`src/rtl/ram_sync_fill_if.sv`:
```
// Bus bundle for ram_sync_fill: write port, read port and fill-engine control/status.
// The master drives requests; the slave (the RAM) returns read data and status strobes.
interface ram_sync_fill_if #(
    parameter int DATA_W = 8,
    parameter int ADDR_W = 3
);
    logic              we;
    logic [ADDR_W-1:0] waddr;
    logic [DATA_W-1:0] wdata;
    logic              re;
    logic [ADDR_W-1:0] raddr;
    logic [DATA_W-1:0] rdata;
    logic              rvalid;
    logic              init_req;
    logic              busy;
    logic              drop;

    modport master (
        output we, waddr, wdata, re, raddr, init_req,
        input  rdata, rvalid, busy, drop
    );

    modport slave (
        input  we, waddr, wdata, re, raddr, init_req,
        output rdata, rvalid, busy, drop
    );
endinterface

```
`src/rtl/ram_sync_fill.sv`:
```
// Synchronous single-clock RAM with registered read port and a sequential fill engine.
// Reset zeroes all words; the fill sweep writes FILL_VALUE to every address.
module ram_sync_fill #(
    parameter int                 DATA_W     = 8,
    parameter int                 ADDR_W     = 3,
    parameter logic [DATA_W-1:0]  FILL_VALUE = {DATA_W{1'b0}}
) (
    input  logic                  clk,
    input  logic                  clear,
    ram_sync_fill_if.slave        bus
);
    localparam int DEPTH = 2 ** ADDR_W;

    typedef enum logic {
        IDLE,
        FILL
    } state_t;

    state_t            state;
    logic [ADDR_W-1:0] ptr;
    logic [DATA_W-1:0] mem [DEPTH];
    logic [DATA_W-1:0] rdata;
    logic              rvalid;
    logic              drop;

    // Accesses are only serviced in IDLE; during FILL they are rejected and flagged via drop.
    always_ff @(posedge clk or posedge clear) begin
        if (clear) begin
            state  <= IDLE;
            ptr    <= '0;
            rdata  <= '0;
            rvalid <= 1'b0;
            drop   <= 1'b0;
            for (int i = 0; i < DEPTH; i++) begin
                mem[i] <= '0;
            end
        end else begin
            rvalid <= 1'b0;
            drop   <= 1'b0;
            case (state)
                IDLE: begin
                    if (bus.re) begin
                        rdata  <= mem[bus.raddr];
                        rvalid <= 1'b1;
                    end
                    if (bus.we) begin
                        mem[bus.waddr] <= bus.wdata;
                    end
                    if (bus.init_req) begin
                        state <= FILL;
                        ptr   <= '0;
                    end
                end
                FILL: begin
                    mem[ptr] <= FILL_VALUE;
                    ptr      <= ptr + 1'b1;
                    drop     <= bus.we | bus.re;
                    if (ptr == ADDR_W'(DEPTH - 1)) begin
                        state <= IDLE;
                    end
                end
                default: state <= IDLE;
            endcase
        end
    end

    assign bus.rdata  = rdata;
    assign bus.rvalid = rvalid;
    assign bus.drop   = drop;
    assign bus.busy   = (state == FILL);
endmodule

```
`src/flat_wrapper.sv`:
```
// flat-port wrapper written by rule: the top's interface ports become plain ports
module ram_sync_fill_flat 
#(
    parameter int                 DATA_W     = 8,
    parameter int                 ADDR_W     = 3,
    parameter logic [DATA_W-1:0]  FILL_VALUE = {DATA_W{1'b0}}
)
  (clk, clear, bus_we, bus_waddr, bus_wdata, bus_re, bus_raddr, bus_init_req, bus_rdata, bus_rvalid, bus_busy, bus_drop);
  ram_sync_fill_if #(.DATA_W(DATA_W), .ADDR_W(ADDR_W)) bus_i ();
  input  logic clk;
  input  logic clear;
  input wire logic [$bits(bus_i.we)-1:0] bus_we;
  input wire logic [$bits(bus_i.waddr)-1:0] bus_waddr;
  input wire logic [$bits(bus_i.wdata)-1:0] bus_wdata;
  input wire logic [$bits(bus_i.re)-1:0] bus_re;
  input wire logic [$bits(bus_i.raddr)-1:0] bus_raddr;
  input wire logic [$bits(bus_i.init_req)-1:0] bus_init_req;
  output wire logic [$bits(bus_i.rdata)-1:0] bus_rdata;
  output wire logic [$bits(bus_i.rvalid)-1:0] bus_rvalid;
  output wire logic [$bits(bus_i.busy)-1:0] bus_busy;
  output wire logic [$bits(bus_i.drop)-1:0] bus_drop;
  assign bus_i.we = bus_we;
  assign bus_i.waddr = bus_waddr;
  assign bus_i.wdata = bus_wdata;
  assign bus_i.re = bus_re;
  assign bus_i.raddr = bus_raddr;
  assign bus_i.init_req = bus_init_req;
  assign bus_rdata = bus_i.rdata;
  assign bus_rvalid = bus_i.rvalid;
  assign bus_busy = bus_i.busy;
  assign bus_drop = bus_i.drop;
  ram_sync_fill #(.DATA_W(DATA_W), .ADDR_W(ADDR_W), .FILL_VALUE(FILL_VALUE)) u_core (.clk(clk), .clear(clear), .bus(bus_i));
endmodule
```
`config.mk`:
```
export PLATFORM = asap7
export DESIGN_NAME = ram_sync_fill_flat
export DESIGN_NICKNAME = d
export VERILOG_FILES = /design/src/rtl/ram_sync_fill_if.sv /design/src/rtl/ram_sync_fill.sv /design/src/flat_wrapper.sv
export SDC_FILE = /design/constraint.sdc
export NUM_CORES = 1
export LEC_CHECK = 0
export ABC_AREA = 0
export ABC_CLOCK_PERIOD_IN_PS = 520
export BUFFER_PORTS_ARGS = -buffer_cell BUFx4_ASAP7_75t_R
export CAP_MARGIN = 15
export CELL_PAD_IN_SITES_DETAIL_PLACEMENT = 1
export CELL_PAD_IN_SITES_GLOBAL_PLACEMENT = 1
export CORE_MARGIN = 3
export CORE_UTILIZATION = 54
export CORNER = TC
export CTS_CLUSTER_DIAMETER = 50
export DETAILED_ROUTE_END_ITERATION = 12
export PLACE_DENSITY_LB_ADDON = 0.1
export SYNTH_ARGS = -nofsm -noshare
export SYNTH_HDL_FRONTEND = slang
export SYNTH_SLANG_ARGS = --single-unit
```
`constraint.sdc`:
```
# times in ps, capacitances in fF
create_clock -name clk -period 520 [get_ports clk]
set_input_delay 52 -clock clk [delete_from_list [all_inputs] [get_ports clk]]
set_output_delay 52 -clock clk [all_outputs]
set_load 10 [all_outputs]
```
`asap7_excerpts/config.mk`:
```
# Excerpt of asap7/config.mk
# A value set with ?= is a default, which the design's own settings replace.
export DONT_USE_CELLS          = *x1p*_ASAP7* *xp*_ASAP7*
export DONT_USE_CELLS          += SDF* ICG*
export MIN_ROUTING_LAYER       ?= M2
export MIN_CLK_ROUTING_LAYER   ?= M4
export MAX_ROUTING_LAYER       ?= M7
```
`asap7_excerpts/tech.lef`:
```
# Excerpt of asap7/lef/asap7_tech_1x_201209.lef
LAYER M1
  TYPE ROUTING ;
  DIRECTION VERTICAL ;
  PITCH 0.036 ;
  WIDTH 0.018 ;
END M1
LAYER M2
  TYPE ROUTING ;
  DIRECTION HORIZONTAL ;
  WIDTH 0.018 ;
  PITCH 0.045 0.036 ;
END M2
LAYER M3
  TYPE ROUTING ;
  DIRECTION VERTICAL ;
  PITCH 0.036 ;
  WIDTH 0.018 ;
END M3
LAYER M4
  TYPE ROUTING ;
  DIRECTION HORIZONTAL ;
  PITCH 0.048 ;
  WIDTH 0.024 ;
END M4
LAYER M5
  TYPE ROUTING ;
  DIRECTION VERTICAL ;
  PITCH 0.048 ;
  WIDTH 0.024 ;
END M5
LAYER M6
  TYPE ROUTING ;
  DIRECTION HORIZONTAL ;
  PITCH 0.064 ;
  WIDTH 0.032 ;
END M6
LAYER M7
  TYPE ROUTING ;
  DIRECTION VERTICAL ;
  PITCH 0.064 ;
  WIDTH 0.032 ;
  TYPE ROUTING ;
  DIRECTION VERTICAL ;
END M7
# Excerpt of asap7/lef/asap7sc7p5t_28_R_1x_220121a.lef
SITE asap7sc7p5t
  CLASS CORE ;
  SIZE 0.054 BY 0.270 ;
END asap7sc7p5t
```
`asap7_excerpts/setRC.tcl`:
```
# Excerpt of asap7/setRC.tcl
# Resistance in kohm and capacitance in fF, per um of wire. Final timing uses extracted values instead.
set_layer_rc -layer M2 -resistance 4.62311E-02 -capacitance 1.84542E-01
set_layer_rc -layer M3 -resistance 3.63251E-02 -capacitance 1.53955E-01
set_layer_rc -layer M4 -resistance 2.03083E-02 -capacitance 1.89434E-01
set_layer_rc -layer M5 -resistance 1.93005E-02 -capacitance 1.71593E-01
set_layer_rc -layer M6 -resistance 1.18619E-02 -capacitance 1.76146E-01
set_layer_rc -layer M7 -resistance 1.25311E-02 -capacitance 1.47030E-01
set_wire_rc -signal -resistance 3.23151E-02 -capacitance 1.73323E-01
set_wire_rc -clock -resistance 5.13971E-02 -capacitance 1.44549E-01
```
`asap7_excerpts/cells.lib`:
```
/* An excerpt, not the whole library; the values are those that the flow read. It holds, for a
   selection of cell families, the type with the most total area after synthesis of run 1. It also
   covers part of the worst setup path after layout of run 1. Some of that path's arcs have their
   delay table, with only the index points near the path's slews and loads. Units and nominal
   conditions, the same in each file, are given once. Everything else is left out. */
/* asap7/lib/NLDM/asap7sc7p5t_AO_RVT_TT_nldm_211120.lib.gz */
library (asap7sc7p5t_AO_RVT_TT_nldm_211120) {
  delay_model : table_lookup;
  capacitive_load_unit (1,ff);
  leakage_power_unit : "1pW";
  time_unit : "1ps";
  voltage_unit : "1V";
  nom_temperature : 25;
  nom_voltage : 0.7;
  operating_conditions (PVT_0P7V_25C) {
    process : 1;
    temperature : 25;
    voltage : 0.7;
  }
  cell (AO21x1_ASAP7_75t_R) {
    area : 0.08748;
    leakage_power () {
      value : 121.333;
    }
    pin (Y) {
      direction : output;
      function : "(A1 * A2) + (B)";
    }
    pin (A1) {
      direction : input;
      capacitance : 0.556025;
      rise_capacitance : 0.556025;
      fall_capacitance : 0.547479;
    }
    pin (A2) {
      direction : input;
      capacitance : 0.57002;
      rise_capacitance : 0.57002;
      fall_capacitance : 0.56961;
    }
    pin (B) {
      direction : input;
      capacitance : 0.570737;
      rise_capacitance : 0.56451;
      fall_capacitance : 0.570737;
    }
  }
}
/* asap7/lib/NLDM/asap7sc7p5t_OA_RVT_TT_nldm_211120.lib.gz */
library (asap7sc7p5t_OA_RVT_TT_nldm_211120) {
  lu_table_template (delay_template_7x7_x1) {
    variable_1 : input_net_transition;
    variable_2 : total_output_net_capacitance;
  }
  cell (OA21x2_ASAP7_75t_R) {
    area : 0.10206;
    pin (Y) {
      direction : output;
      function : "(A1 * B) + (A2 * B)";
      timing () {
        related_pin : "A2";
        timing_sense : positive_unate;
        timing_type : combinational;
        cell_rise (delay_template_7x7_x1) {
          index_1 ("160, 320");
          index_2 ("1.44, 2.88");
          values ( \
            "46.9983, 50.9958", \
            "59.203, 63.6629" \
          );
        }
      }
    }
    pin (A1) {
      direction : input;
      capacitance : 0.554684;
      rise_capacitance : 0.547145;
      fall_capacitance : 0.554684;
    }
    pin (A2) {
      direction : input;
      capacitance : 0.584891;
      rise_capacitance : 0.583924;
      fall_capacitance : 0.584891;
    }
    pin (B) {
      direction : input;
      capacitance : 0.572654;
      rise_capacitance : 0.572654;
      fall_capacitance : 0.565111;
    }
  }
  cell (OAI21x1_ASAP7_75t_R) {
    area : 0.11664;
    leakage_power () {
      value : 140.085;
    }
    pin (Y) {
      direction : output;
      function : "(!A1 * !A2) + (!B)";
    }
    pin (A1) {
      direction : input;
      capacitance : 1.1124;
      rise_capacitance : 1.1124;
      fall_capacitance : 1.09705;
    }
    pin (A2) {
      direction : input;
      capacitance : 0.952497;
      rise_capacitance : 0.952497;
      fall_capacitance : 0.952422;
    }
    pin (B) {
      direction : input;
      capacitance : 1.25069;
      rise_capacitance : 1.24855;
      fall_capacitance : 1.25069;
    }
  }
}
/* asap7/lib/NLDM/asap7sc7p5t_SEQ_RVT_TT_nldm_220123.lib */
library (asap7sc7p5t_SEQ_RVT_TT_nldm_220123) {
  lu_table_template (delay_template_7x7) {
    variable_1 : input_net_transition;
    variable_2 : total_output_net_capacitance;
  }
  cell (DFFASRHQNx1_ASAP7_75t_R) {
    area : 0.37908;
    leakage_power () {
      value : 288.555;
    }
    pin (QN) {
      direction : output;
      function : "IQN";
      timing () {
        related_pin : "CLK";
        timing_sense : non_unate;
        timing_type : rising_edge;
        cell_fall (delay_template_7x7) {
          index_1 ("20, 40, 80");
          index_2 ("11.52, 23.04");
          values ( \
            "107.359, 146.133", \
            "113.046, 151.79", \
            "121.274, 160.028" \
          );
        }
      }
    }
    pin (CLK) {
      direction : input;
      capacitance : 0.462899;
      rise_capacitance : 0.462899;
      fall_capacitance : 0.461096;
    }
    pin (D) {
      direction : input;
      capacitance : 0.561679;
      rise_capacitance : 0.561679;
      fall_capacitance : 0.558755;
    }
    pin (RESETN) {
      direction : input;
      capacitance : 0.73979;
      rise_capacitance : 0.73979;
      fall_capacitance : 0.737324;
    }
    pin (SETN) {
      direction : input;
      capacitance : 1.07945;
      rise_capacitance : 1.07724;
      fall_capacitance : 1.07945;
    }
    ff (IQN,IQNN) {
      clear : "!SETN";
      clocked_on : "CLK";
      next_state : "!D";
      preset : "!RESETN";
    }
  }
}
/* asap7/lib/NLDM/asap7sc7p5t_SIMPLE_RVT_TT_nldm_211120.lib.gz */
library (asap7sc7p5t_SIMPLE_RVT_TT_nldm_211120) {
  lu_table_template (delay_template_7x7_x1) {
    variable_1 : input_net_transition;
    variable_2 : total_output_net_capacitance;
  }
  cell (NAND2x1_ASAP7_75t_R) {
    area : 0.08748;
    leakage_power () {
      value : 91.2355;
    }
    pin (Y) {
      direction : output;
      function : "(!A) + (!B)";
      timing () {
        related_pin : "A";
        timing_sense : negative_unate;
        timing_type : combinational;
        cell_rise (delay_template_7x7_x1) {
          index_1 ("40, 80, 160");
          index_2 ("1.44, 2.88");
          values ( \
            "25.3203, 32.1452", \
            "34.8475, 43.9521", \
            "48.1528, 60.5689" \
          );
        }
      }
    }
    pin (A) {
      direction : input;
      capacitance : 0.990183;
      rise_capacitance : 0.990183;
      fall_capacitance : 0.953971;
    }
    pin (B) {
      direction : input;
      capacitance : 0.990331;
      rise_capacitance : 0.988843;
      fall_capacitance : 0.990331;
    }
  }
  cell (OR4x1_ASAP7_75t_R) {
    area : 0.10206;
    pin (Y) {
      direction : output;
      function : "(A) + (B) + (C) + (D)";
      timing () {
        related_pin : "D";
        timing_sense : positive_unate;
        timing_type : combinational;
        cell_rise (delay_template_7x7_x1) {
          index_1 ("40, 80, 160");
          index_2 ("5.76, 11.52, 23.04, 46.08");
          values ( \
            "45.281, 68.1236, 113.616, 204.423", \
            "51.7764, 74.6907, 120.206, 211.012", \
            "60.3408, 83.4649, 128.824, 219.751" \
          );
        }
      }
    }
    pin (A) {
      direction : input;
      capacitance : 0.596175;
      rise_capacitance : 0.596175;
      fall_capacitance : 0.592498;
    }
    pin (B) {
      direction : input;
      capacitance : 0.551855;
      rise_capacitance : 0.541074;
      fall_capacitance : 0.551855;
    }
    pin (C) {
      direction : input;
      capacitance : 0.547777;
      rise_capacitance : 0.537029;
      fall_capacitance : 0.547777;
    }
    pin (D) {
      direction : input;
      capacitance : 0.567232;
      rise_capacitance : 0.554792;
      fall_capacitance : 0.567232;
    }
  }
}
```
## Use of the excerpt's cells after synthesis of run 1

Cells by type:

| library cell | number | total area (um^2) |
|---|---|---|
| DFFASRHQNx1 | 78 | 29.568 |
| OAI21x1 | 48 | 5.599 |
| NAND2x1 | 58 | 5.074 |
| OA21x2 | 49 | 5.001 |
| AO21x1 | 27 | 2.362 |
| OR4x1 | 5 | 0.510 |
| other types (23) | 143 | 14.084 |
| total | 408 | 62.198 |

## Cell delays on the worst setup path of the routed design of run 1

Extracted parasitics: loads include the wires, and delays are computed at the effective capacitance, not at the whole load.

- Path type: register -> register
- Launch clock arrival: 63.6 ps

Arcs:

| library cell | timing arc | transitions | wire delay to the input (ps) | slew at the input (ps) | fanout | load (fF) | arc delay (ps) |
|---|---|---|---|---|---|---|---|
| DFFASRHQNx1 | CLK->QN | rise->fall | 0.0 | 23.6 | 13 | 12.74 | 112.1 |
| NAND2x1 | A->Y | fall->rise | 0.6 | 104.6 | 4 | 2.72 | 47.9 |
| OR4x1 | D->Y | rise->rise | 0.1 | 51.6 | 16 | 17.59 | 89.4 |
| OA21x2 | A2->Y | rise->rise | 9.4 | 171.3 | 1 | 0.68 | 45.7 |

- Arrival: 368.9 ps
- Required time: 565.6 ps
- Path slack: 196.7 ps

==> metrics.md, run 1 <==
| Metric | Value |
|---|---|
| Post-Layout Cell Count | 577 |
| Area of placed instances | 67.2 um2 |
| Hold Violations, Final | 0 |
| Clock Latency Late Sink | 64 ps |
| Total Routed Length | 1380 um |
| Area delta synth->final | 10.6% |
| CTS Hold Bufs | 0 |
| Netlist cell types | 29 |
| Worst-path clk slew | 24 ps |
| Slowest CP cell | DFFASRHQNx1 |
| CP Capture Type | flip-flop |
| Die area | 280 um2 |
| Final Max Slew Viols | 0 |
| Dominant cell type by area after synthesis | DFFASRHQNx1 |
| Max_cap viols | 0 |
| # setup viols final | 0 |
| Share of cells above drive strength 1 | 0.240 |
| H-tree depth | 3 |
| Synth Instances | 408 |
| Fin Clk Skew | 4.37 ps |
| CTS resizes | 0 |
| Setup_tns | 0 ps |
| Die Y | 16.7 um |
| Critical path, cell by cell | NAND2x1 > OR4x1 > OA21x2 |
| Register Area | 29.6 um2 |
| Io pins | 30 |
| Final core utilization | 0.627 |
| GR Util M4 | 0.0200 |
| WP data arrival | 369 ps |
| Post-CTS setup buffers | 0 |
| Post-route cell area | 68.8 um2 |
| GRT Total Usage | 0.0595 |
| DR pass1 iterations | 2 |
| Vias in the first global route | 3853 |
| Post-synthesis sequential area ratio | 0.475 |
| Main area contributors after synthesis | DFFASRHQNx1 48%, OAI21x1 9.0%, NAND2x1 8.2% |
| Largest net degree at the start of global routing | 79 |
| GRT Max-Usage Layer | M2 |
| Layout fillers | 810 |
| Pwr Density | 11000 nW/um2 |
| Detail Placement HPWL | 976 um |
| Synth top area share | 0.475 |
| Crit path launch type | flip-flop |
| Via Count | 4259 |
| WL/cell | 2.39 um |
| Number of port buffers | 29 |
| Initial DRC count | 94 |
| Worst hold path class | primary input to flip-flop |
| Multi-input combinational cell area | 27.2 um2 |
| M3 Track Usage GR | 0.117 |
| Setup CP Type | flip-flop to flip-flop |
| Cell area after synthesis | 62.2 um2 |
| RSZ-0062 raised after global routing | false |
| Final ANT Viol Nets | 0 |
| Final worst path period need | 323 ps |
| Num CTS Buffers | 9 |
| Routability cong. | 0.547 |
| Period utilisation layout | 0.622 |
| GR Util M2 | 0.140 |
| Worst Max-Slew Pin Slew | 270 ps |
| DRC violations left | 0 |
| Die W | 16.7 um |
| Dpl cells | 562 |
| Delay-heaviest family, CP | simple AND/OR/NAND/NOR gates |
| Outcome | finished, final reports clean |
| # diodes | 0 |
| Yosys reg bits | 78 |
| Mean area per synthesized cell | 0.152 um2 |
| Ys Warns | 1 |
| Max Buffers Root-to-Sink | 2 |
| Lkg Pwr | 0.0473 uW |
| CTS tree | done |
| Nets | 516 |
| First-pass GRT wire length | 2150 um |
| CTS Sinks | 78 |
| Crit path max fanout | 16 |
| Worst Path Buf+Inv | 0 |
| Max Fclk | 3090 MHz |
| Core Box Area | 110 um2 |
| Max_slew headroom | 0.156 |
| Crit-path max cell delay | 112 ps |
| Most frequent cells in the layout | 78 x DFFASRHQNx1, 78 x TIEHIx1, 58 x NAND2x1, 49 x OA21x2, 48 x OAI21x1 |
| Req. time, crit path | 566 ps |
| Vias per inst | 7.38 |
| Grt ovf | 0 |
| Worst ir drop on vdd | 0.00496 V |
| Root Buffer | BUFx4 |
| Initial Util | 0.567 |
| Rows | 38 |
## power by group
part | internal (uW) | switching (uW) | total, uW
registers | 248 | 69.7 | 317
logic | 158 | 170 | 328
clock network | 54.6 | 58.1 | 113
## final cells by class
cell class	count	area share
sequential	78	0.430
multi-input combinational	262	0.396
tie	78	0.0496
timing repair buffer	30	0.0443
tap	76	0.0322
inverter	38	0.0248
clock buffer	15	0.0235
## cells by family (layout without fill, tap and decap cells)
family	Yosys count	in the layout	share of synthesized area
AO/OA/AOI/OAI	149	149	0.272
buffers and inverters	67	83	0.0860
other	1	78	0.000703
flip-flops	78	78	0.475
XOR/XNOR	2	2	0.00516
AND/OR/NAND/NOR	111	111	0.161
## metal layers
layer / wire [um] / vias up
M1: - / 1501
M2: 514 / 2475
M3: 677 / 258
M4: 163 / 25
M5: 21 / 0
M6: 0 / 0
M7: 0 / -
## per-stage QoR
| step | total power [uW] | hold WS [ps] | worst slack [ps] |
|---|---|---|---|
| after floorplan | 601 | 59.9 | 265 |
| after global placement | 642 | 73.9 | 200 |
| after detailed placement | 650 | 74.4 | 194 |
| after CTS | 759 | 18.2 | 203 |
| after global routing | 784 | 15.9 | 190 |
| final | 758 | 20.2 | 197 |
## state kept, by name (all words and copies together), names as in the netlist
signal	flops
u_core.mem	64
u_core.bus.rdata	8
u_core.ptr	3
u_core.bus.busy	1
u_core.bus.drop	1
u_core.bus.rvalid	1
## worst paths after layout
check / from / endpoint / slack [ps] / cells past startpoint
worst max register to register: u_core.bus.busy / u_core.mem[57] / 197 / 3
max in group asynchronous: clear / u_core.mem[35] / 396 / 3
worst min register to register: u_core.mem[61] / u_core.mem[61] / 73 / 2
worst max-delay path: u_core.bus.busy / u_core.mem[57] / 197 / 3
min in group asynchronous: clear / u_core.bus.rdata[1] / 52 / 3
worst min-delay path: bus_re / u_core.bus.drop / 20 / 2
## worst register-to-register path, stage by stage (launching register included)
cell and delay [ps]:
DFFASRHQNx1 112, NAND2x1 48, OR4x1 90, OA21x2 55
## synthesized netlist by cell type
library cell,count
INVx1,36
OA31x2,8
NAND2x2,1
BUFx6f,11
AND3x1,23
OR3x1,4
DFFASRHQNx1,78
AO33x2,8
OAI21x1,48
OA21x2,49
AO32x1,8
AND4x1,1
AO21x1,27
BUFx12f,3
NAND3x1,1
XNOR2x2,1
NAND2x1,58
BUFx2,5
OR2x2,1
BUFx4f,1
AOI21x1,1
NOR2x1,12
XOR2x2,1
BUFx3,9
INVx2,2
OR4x1,5
AND5x1,2
TIEHIx1,1
AND2x2,3
Note: power is estimated with default switching activity, not from simulation.
==> inputs of run 2 (changes only) <==
ABC_CLOCK_PERIOD_IN_PS = 340   (was 520)
CORE_UTILIZATION = 50   (was 54)
clock period = 340 ps   (was 520 ps; I/O delays follow)
==> metrics.md, run 2 (synthesis results as in run 1) <==
| Metric | Value |
|---|---|
| Reg2reg start | u_core.bus.busy |
| Biggest regs | u_core.mem x64, u_core.bus.rdata x8, u_core.ptr x3 |
| Hold Violations, Final | 0 (unchanged) |
| Die Y | 17.2 um (+2.5%) |
| Slowest CP cell | DFFASRHQNx1 |
| Area of placed instances | 67.9 um2 (+1.1%) |
| Post-route cell area | 69.6 um2 (+1.2%) |
| Vias in the first global route | 3834 (-0.49%) |
| DR pass1 iterations | 3 (+1) |
| Startpoint of the worst hold path | bus_re |
| Setup_tns | 0 ps (unchanged) |
| Req. time, crit path | 306 ps (-260 ps) |
| CP Capture Type | output port |
| Routability cong. | 0.534 (-2.4%) |
| Worst reg2reg path depth | 5 (+2) |
| H-tree depth | 3 (unchanged) |
| Max_slew headroom | 0.575 (+0.419) |
| Hold WS | 3.21 ps (-17.0 ps) |
| Num CTS Buffers | 9 (unchanged) |
| Outcome | finished, final reports clean |
| Fin Clk Skew | 4.02 ps (-0.348 ps) |
| Worst Path Buf+Inv | 2 (+2) |
| Max_cap viols | 0 (unchanged) |
| Tot Pwr | 1150 uW (+52%) |
| Hold path depth | 2 (unchanged) |
| Delay-heaviest family, CP | flip-flops |
| DR WL M3 | 660 um (-2.5%) |
| Most frequent cells in the layout | 78 x DFFASRHQNx1, 78 x TIEHIx1, 58 x NAND2x1, 49 x OA21x2, 48 x OAI21x1 |
| Die area | 294 um2 (+5.1%) |
| Total Routed Length | 1380 um (-0.15%) |
| Root Buffer | BUFx4 |
| # diodes | 0 (unchanged) |
| M2 Wirelength | 542 um (+5.4%) |
| Clock Latency Late Sink | 64 ps (about the same) |
| Max reg flops | 64 (unchanged) |
| Worst hold path class | primary input to flip-flop |
| Critical path, cell by cell | INVx2 > BUFx4 |
| Worst-path clk slew | 24 ps (about the same) |
| Worst ir drop on vdd | 0.00790 V (+59%) |
| Grt ovf | 0 (unchanged) |
| Largest Register | u_core.mem |
| Setup CP Type | flip-flop to output port |
| Hold Path Sink | u_core.bus.drop |
| R2r setup slk | 55 ps (-141 ps) |
| RSZ-0062 raised after global routing | false |
| Detail Placement HPWL | 980 um (+0.35%) |
| Pwr Density | 16600 nW/um2 (+51%) |
| Final worst path period need | 295 ps |
| Initial Util | 0.518 (-0.0493) |
| Core Box Area | 120 um2 (+9.5%) |
| Largest net degree at the start of global routing | 58 (-27%) |
| Period utilisation layout | 0.867 |
| M4 wire len | 147 um (-9.8%) |
| FF-to-FF End | u_core.mem[24] |
| CTS tree | done |
| CTS Sinks | 78 (unchanged) |
| Nets | 523 (+1.4%) |
| Area delta synth->final | 11.9% |
| # setup viols final | 0 (unchanged) |
| WL/cell | 2.34 um (-2.0%) |
| Io pins | 30 (unchanged) |
| Max Fclk | 3390 MHz |
| Lkg Pwr | 0.0487 uW (+2.9%) |
| Post-CTS setup buffers | 0 (unchanged) |
| Final core utilization | 0.579 (-0.0478) |
| Crit path max fanout | 13 (-3) |
| WP data arrival | 261 ps (-108 ps) |
| Rows | 40 (+5.3%) |
| Die W | 17.2 um (+2.5%) |
| Via Count | 4220 (-0.92%) |
| Final ANT Viol Nets | 0 (unchanged) |
| Max Buffers Root-to-Sink | 2 (unchanged) |
| Initial DRC count | 126 (+34%) |
| Number of port buffers | 29 (unchanged) |
| Share of cells above drive strength 1 | 0.250 (+0.0105) |
| Crit-path max cell delay | 113 ps (about the same) |
| DRC violations left | 0 (unchanged) |
| Worst Max-Slew Pin Slew | 136 ps (-134 ps) |
| First-pass GRT wire length | 2140 um (-0.42%) |
| Final Max Slew Viols | 0 (unchanged) |
| CTS resizes | 0 (unchanged) |
| Vias per inst | 7.18 (-2.8%) |
| GRT Total Usage | 0.0562 (-0.00339) |
| Crit path launch type | flip-flop |
-- run 2: power breakdown --
part / leakage (uW) / internal [uW] / switching, uW
clock: 0.00192 / 76.1 / 93.6
combinational: 0.0349 / 241 / 257
sequential: 0.0119 / 379 / 107
-- run 2: how the worst max path moves through the flow --
| stage | start | to | slack [ps] | cells past startpoint |
|---|---|---|---|---|
| 3_5_place_dp | u_core.bus.busy | u_core.mem[21] | 64 | 4 |
| 6_report | u_core.bus.busy | bus_busy | 45 | 2 |
| 5_1_grt | u_core.bus.busy | bus_busy | 32 | 2 |
| 3_3_place_gp | u_core.bus.busy | u_core.mem[19] | 70 | 4 |
| 2_1_floorplan | clear | u_core.bus.busy | 103 | 1 |
| 4_1_cts | u_core.bus.busy | bus_busy | 43 | 2 |
-- run 2: layer usage --
| layer | global-route usage | vias to the layer above | part of all wire |
|---|---|---|---|
| M6 | 0 | 0 | 0 |
| M7 | 0 | - | 0 |
| M4 | 0.0226 | 17 | 0.11 |
| M2 | 0.130 | 2453 | 0.39 |
| M5 | 0.0128 | 0 | 0.017 |
| M3 | 0.108 | 235 | 0.48 |
| M1 | - | 1515 | - |
-- run 2: final cells by class --
cell class / count / area, um2
multi-input combinational: 262 / 27.2
inverter: 38 / 1.71
tap: 80 / 2.33
clock buffer: 12 / 1.37
sequential: 78 / 29.6
clock inverter: 3 / 0.219
timing repair buffer: 37 / 3.76
tie: 78 / 3.41
fill: 854 / 50.5
-- run 2: worst register-to-register path: stages, from the launching register on --
cell         delay [ps]
DFFASRHQNx1         113
NAND2x1              30
OR4x1                44
BUFx3                37
OAI21x1              20
OA21x2               24
-- run 2: repair_timing --
| item | CTS | global route |
|---|---|---|
| setup endpoints to repair | 0 | 0 |
| hold buffers | 1 | 0 |
| endpoints found under the hold margin | 21 | 0 |
-- run 2: metrics by stage --
step / worst slack (ps) / instances
after floorplan: 103 / 485
after global placement: 69.5 / 572
after detailed placement: 63.9 / 572
after CTS: 42.8 / 588
after global routing: 31.5 / 588
final: 45.2 / 588
==> inputs of run 3 (changes only) <==
CELL_PAD_IN_SITES_DETAIL_PLACEMENT = 0   (was 1)
CELL_PAD_IN_SITES_GLOBAL_PLACEMENT = 2   (was 1)
CORE_UTILIZATION = 43   (was 50)
==> metrics.md, run 3 (synthesis results as in run 1) <==
| Metric | Value |
|---|---|
| Multi-input combinational cell area | 27.2 um2 (unchanged) |
| Largest net degree at the start of global routing | 34 (-41%) |
| # setup viols final | 0 (unchanged) |
| Most frequent cells in the layout | 78 x DFFASRHQNx1, 78 x TIEHIx1, 58 x NAND2x1, 49 x OA21x2, 48 x OAI21x1 |
| Internal power component | 710 uW (+2.0%) |
| Max_cap viols | 0 (unchanged) |
| Period utilisation layout | 0.867 (about the same) |
| Final Max Slew Viols | 0 (unchanged) |
| Outcome | finished, final reports clean |
| Final worst path period need | 295 ps (-0.175 ps) |
| Io pins | 30 (unchanged) |
| FF-to-FF End | u_core.mem[25] |
| Routability cong. | 0.547 (+2.5%) |
| Max_slew headroom | 0.509 (-0.0657) |
| DRC violations left | 0 (unchanged) |
| Root Buffer | BUFx4 |
| Area of placed instances | 68.2 um2 (+0.39%) |
| CTS resizes | 0 (unchanged) |
| Post-route cell area | 70.1 um2 (+0.67%) |
| Share of cells above drive strength 1 | 0.253 (+0.00294) |
| Via Count | 4186 (-0.81%) |
| Biggest regs | u_core.mem x64, u_core.bus.rdata x8, u_core.ptr x3 |
| Flop pwr share | 0.416 (-0.005) |
| Final ANT Viol Nets | 0 (unchanged) |
| Place WS | 64.9 ps (+1.09 ps) |
| Die area | 325 um2 (+10%) |
| Core Box Area | 139 um2 (+16%) |
| Max reg flops | 64 (unchanged) |
| WL/cell | 2.35 um (+0.59%) |
| Vias in the first global route | 3635 (-5.2%) |
| Reg2reg start | u_core.bus.busy |
| Worst hold path class | primary input to flip-flop |
| Die W | 18.0 um (+5.1%) |
| Hold Path Sink | u_core.bus.busy |
| Reported net switching power | 457 uW (-0.28%) |
| Initial DRC count | 64 (-49%) |
| Grt ovf | 0 (unchanged) |
| M4 wire len | 147 um (unchanged) |
| Crit path launch type | flip-flop |
| Worst ir drop on vdd | 0.00399 V (-50%) |
| Hold path depth | 3 (+1) |
| M2 Wirelength | 605 um (+12%) |
| Clock Latency Late Sink | 64 ps (about the same) |
| Startpoint of the worst hold path | bus_init_req |
| Sw Share | 0.392 (-0.00545) |
| Total Routed Length | 1400 um (+2.0%) |
| Worst reg2reg path depth | 5 (unchanged) |
| Worst Max-Slew Pin Slew | 157 ps (+21.0 ps) |
| Hold Violations, Final | 0 (unchanged) |
| Number of port buffers | 29 (unchanged) |
| Rows | 43 (+7.5%) |
| Fin Clk Skew | 3.93 ps (-0.0863 ps) |
| R2r setup slk | 59 ps (+3 ps) |
| Initial Util | 0.447 (-0.0708) |
| Vias per inst | 7.02 (-2.1%) |
| Layout fillers | 777 (-9.0%) |
| CP Capture Type | output port |
| Logic pwr share | 0.427 (-0.005) |
| CTS tree | done |
| Req. time, crit path | 306 ps (about the same) |
| Setup CP Type | flip-flop to output port |
| Max Buffers Root-to-Sink | 2 (unchanged) |
| CTS Hold Bufs | 0 (-1) |
| Post-CTS setup buffers | 0 (unchanged) |
| Crit path max fanout | 13 (unchanged) |
| Setup_tns | 0 ps (unchanged) |
| RSZ-0062 raised after global routing | false |
| H-tree depth | 3 (unchanged) |
| Num CTS Buffers | 9 (unchanged) |
| DR WL M3 | 613 um (-7.1%) |
| Nets | 524 (+0.19%) |
| GRT Total Usage | 0.0529 (-0.00329) |
| Worst-path clk slew | 23 ps (about the same) |
| Register Area | 29.6 um2 (unchanged) |
| DR pass1 iterations | 3 (unchanged) |
| Die Y | 18.0 um (+5.1%) |
| Lkg Pwr | 0.0491 uW (+0.82%) |
| First-pass GRT wire length | 2130 um (-0.33%) |
| Area delta synth->final | 12.7% |
| WP data arrival | 261 ps (about the same) |
| Pwr Density | 16700 nW/um2 (+0.44%) |
| CTS Sinks | 78 (unchanged) |
| Max Fclk | 3390 MHz (about the same) |
| Largest Register | u_core.mem |
| # diodes | 0 (unchanged) |
| Setup slack after layout | 45.4 ps (+0.175 ps) |
| Power share of the clock group | 0.157 (+0.010) |
| Detail Placement HPWL | 990 um (+1.0%) |
[run 3: cell types whose count changed in the layout (fill, tap and decap cells not counted), sizes merged]
| cell | change |
|---|---|
| BUF | +3 |
| INV | -1 |
[run 3: how the worst max path moves through the flow]
stage	depth (start not counted)	end	from	slack, ps
final	2	bus_busy	u_core.bus.busy	45
after global routing	2	bus_busy	u_core.bus.busy	31
after CTS	2	bus_busy	u_core.bus.busy	41
after detailed placement	5	u_core.mem[27]	u_core.bus.busy	65
after global placement	5	u_core.mem[28]	u_core.bus.busy	67
after floorplan	1	u_core.bus.busy	clear	103
[run 3: stage by stage]
stage | hold slack (ps) | power (uW) | util | cells
floorplan | 41.9 | 919 | - | 485
global placement | 73.4 | 987 | 0.490 | 579
detailed placement | 74.3 | 992 | 0.490 | 579
CTS | 0.600 | 1170 | 0.503 | 595
global route | 0.169 | 1210 | 0.503 | 596
finish | 3.26 | 1170 | 0.503 | 596
[run 3: power groups by stage]
| stage | Combinational [uW] | Sequential, uW | Clock, uW |
|---|---|---|---|
| 5_1_grt | 522 | 494 | 195 |
| 2_1_floorplan | 451 | 468 | 0 |
| 3_3_place_gp | 494 | 493 | 0 |
| 4_1_cts | 501 | 486 | 185 |
| 3_5_place_dp | 499 | 494 | 0 |
| 6_report | 498 | 486 | 183 |
[run 3: layout make-up]
| type | instances | share of cell area |
|---|---|---|
| Clock buffer | 14 | 0.0235 |
| Clock inverter | 2 | 0.00208 |
| Inverter | 38 | 0.0243 |
| Multi-Input combinational cell | 262 | 0.389 |
| Sequential cell | 78 | 0.422 |
| Tap cell | 86 | 0.0358 |
| Tie cell | 78 | 0.0487 |
| Timing Repair Buffer | 38 | 0.0549 |
[run 3: per-layer routing]
layer / GRT usage / vias to the layer above / share of wire
M7: 0 / - / 0
M6: 0 / 0 / 0
M5: 0.0173 / 0 / 0.026
M4: 0.0180 / 24 / 0.10
M3: 0.0916 / 213 / 0.44
M2: 0.132 / 2431 / 0.43
M1: - / 1518 / -
[run 3: worst max-delay path, cell delays in order, from the launching register on]
cell and delay [ps]:
DFFASRHQNx1 113, INVx2 34, BUFx4 48
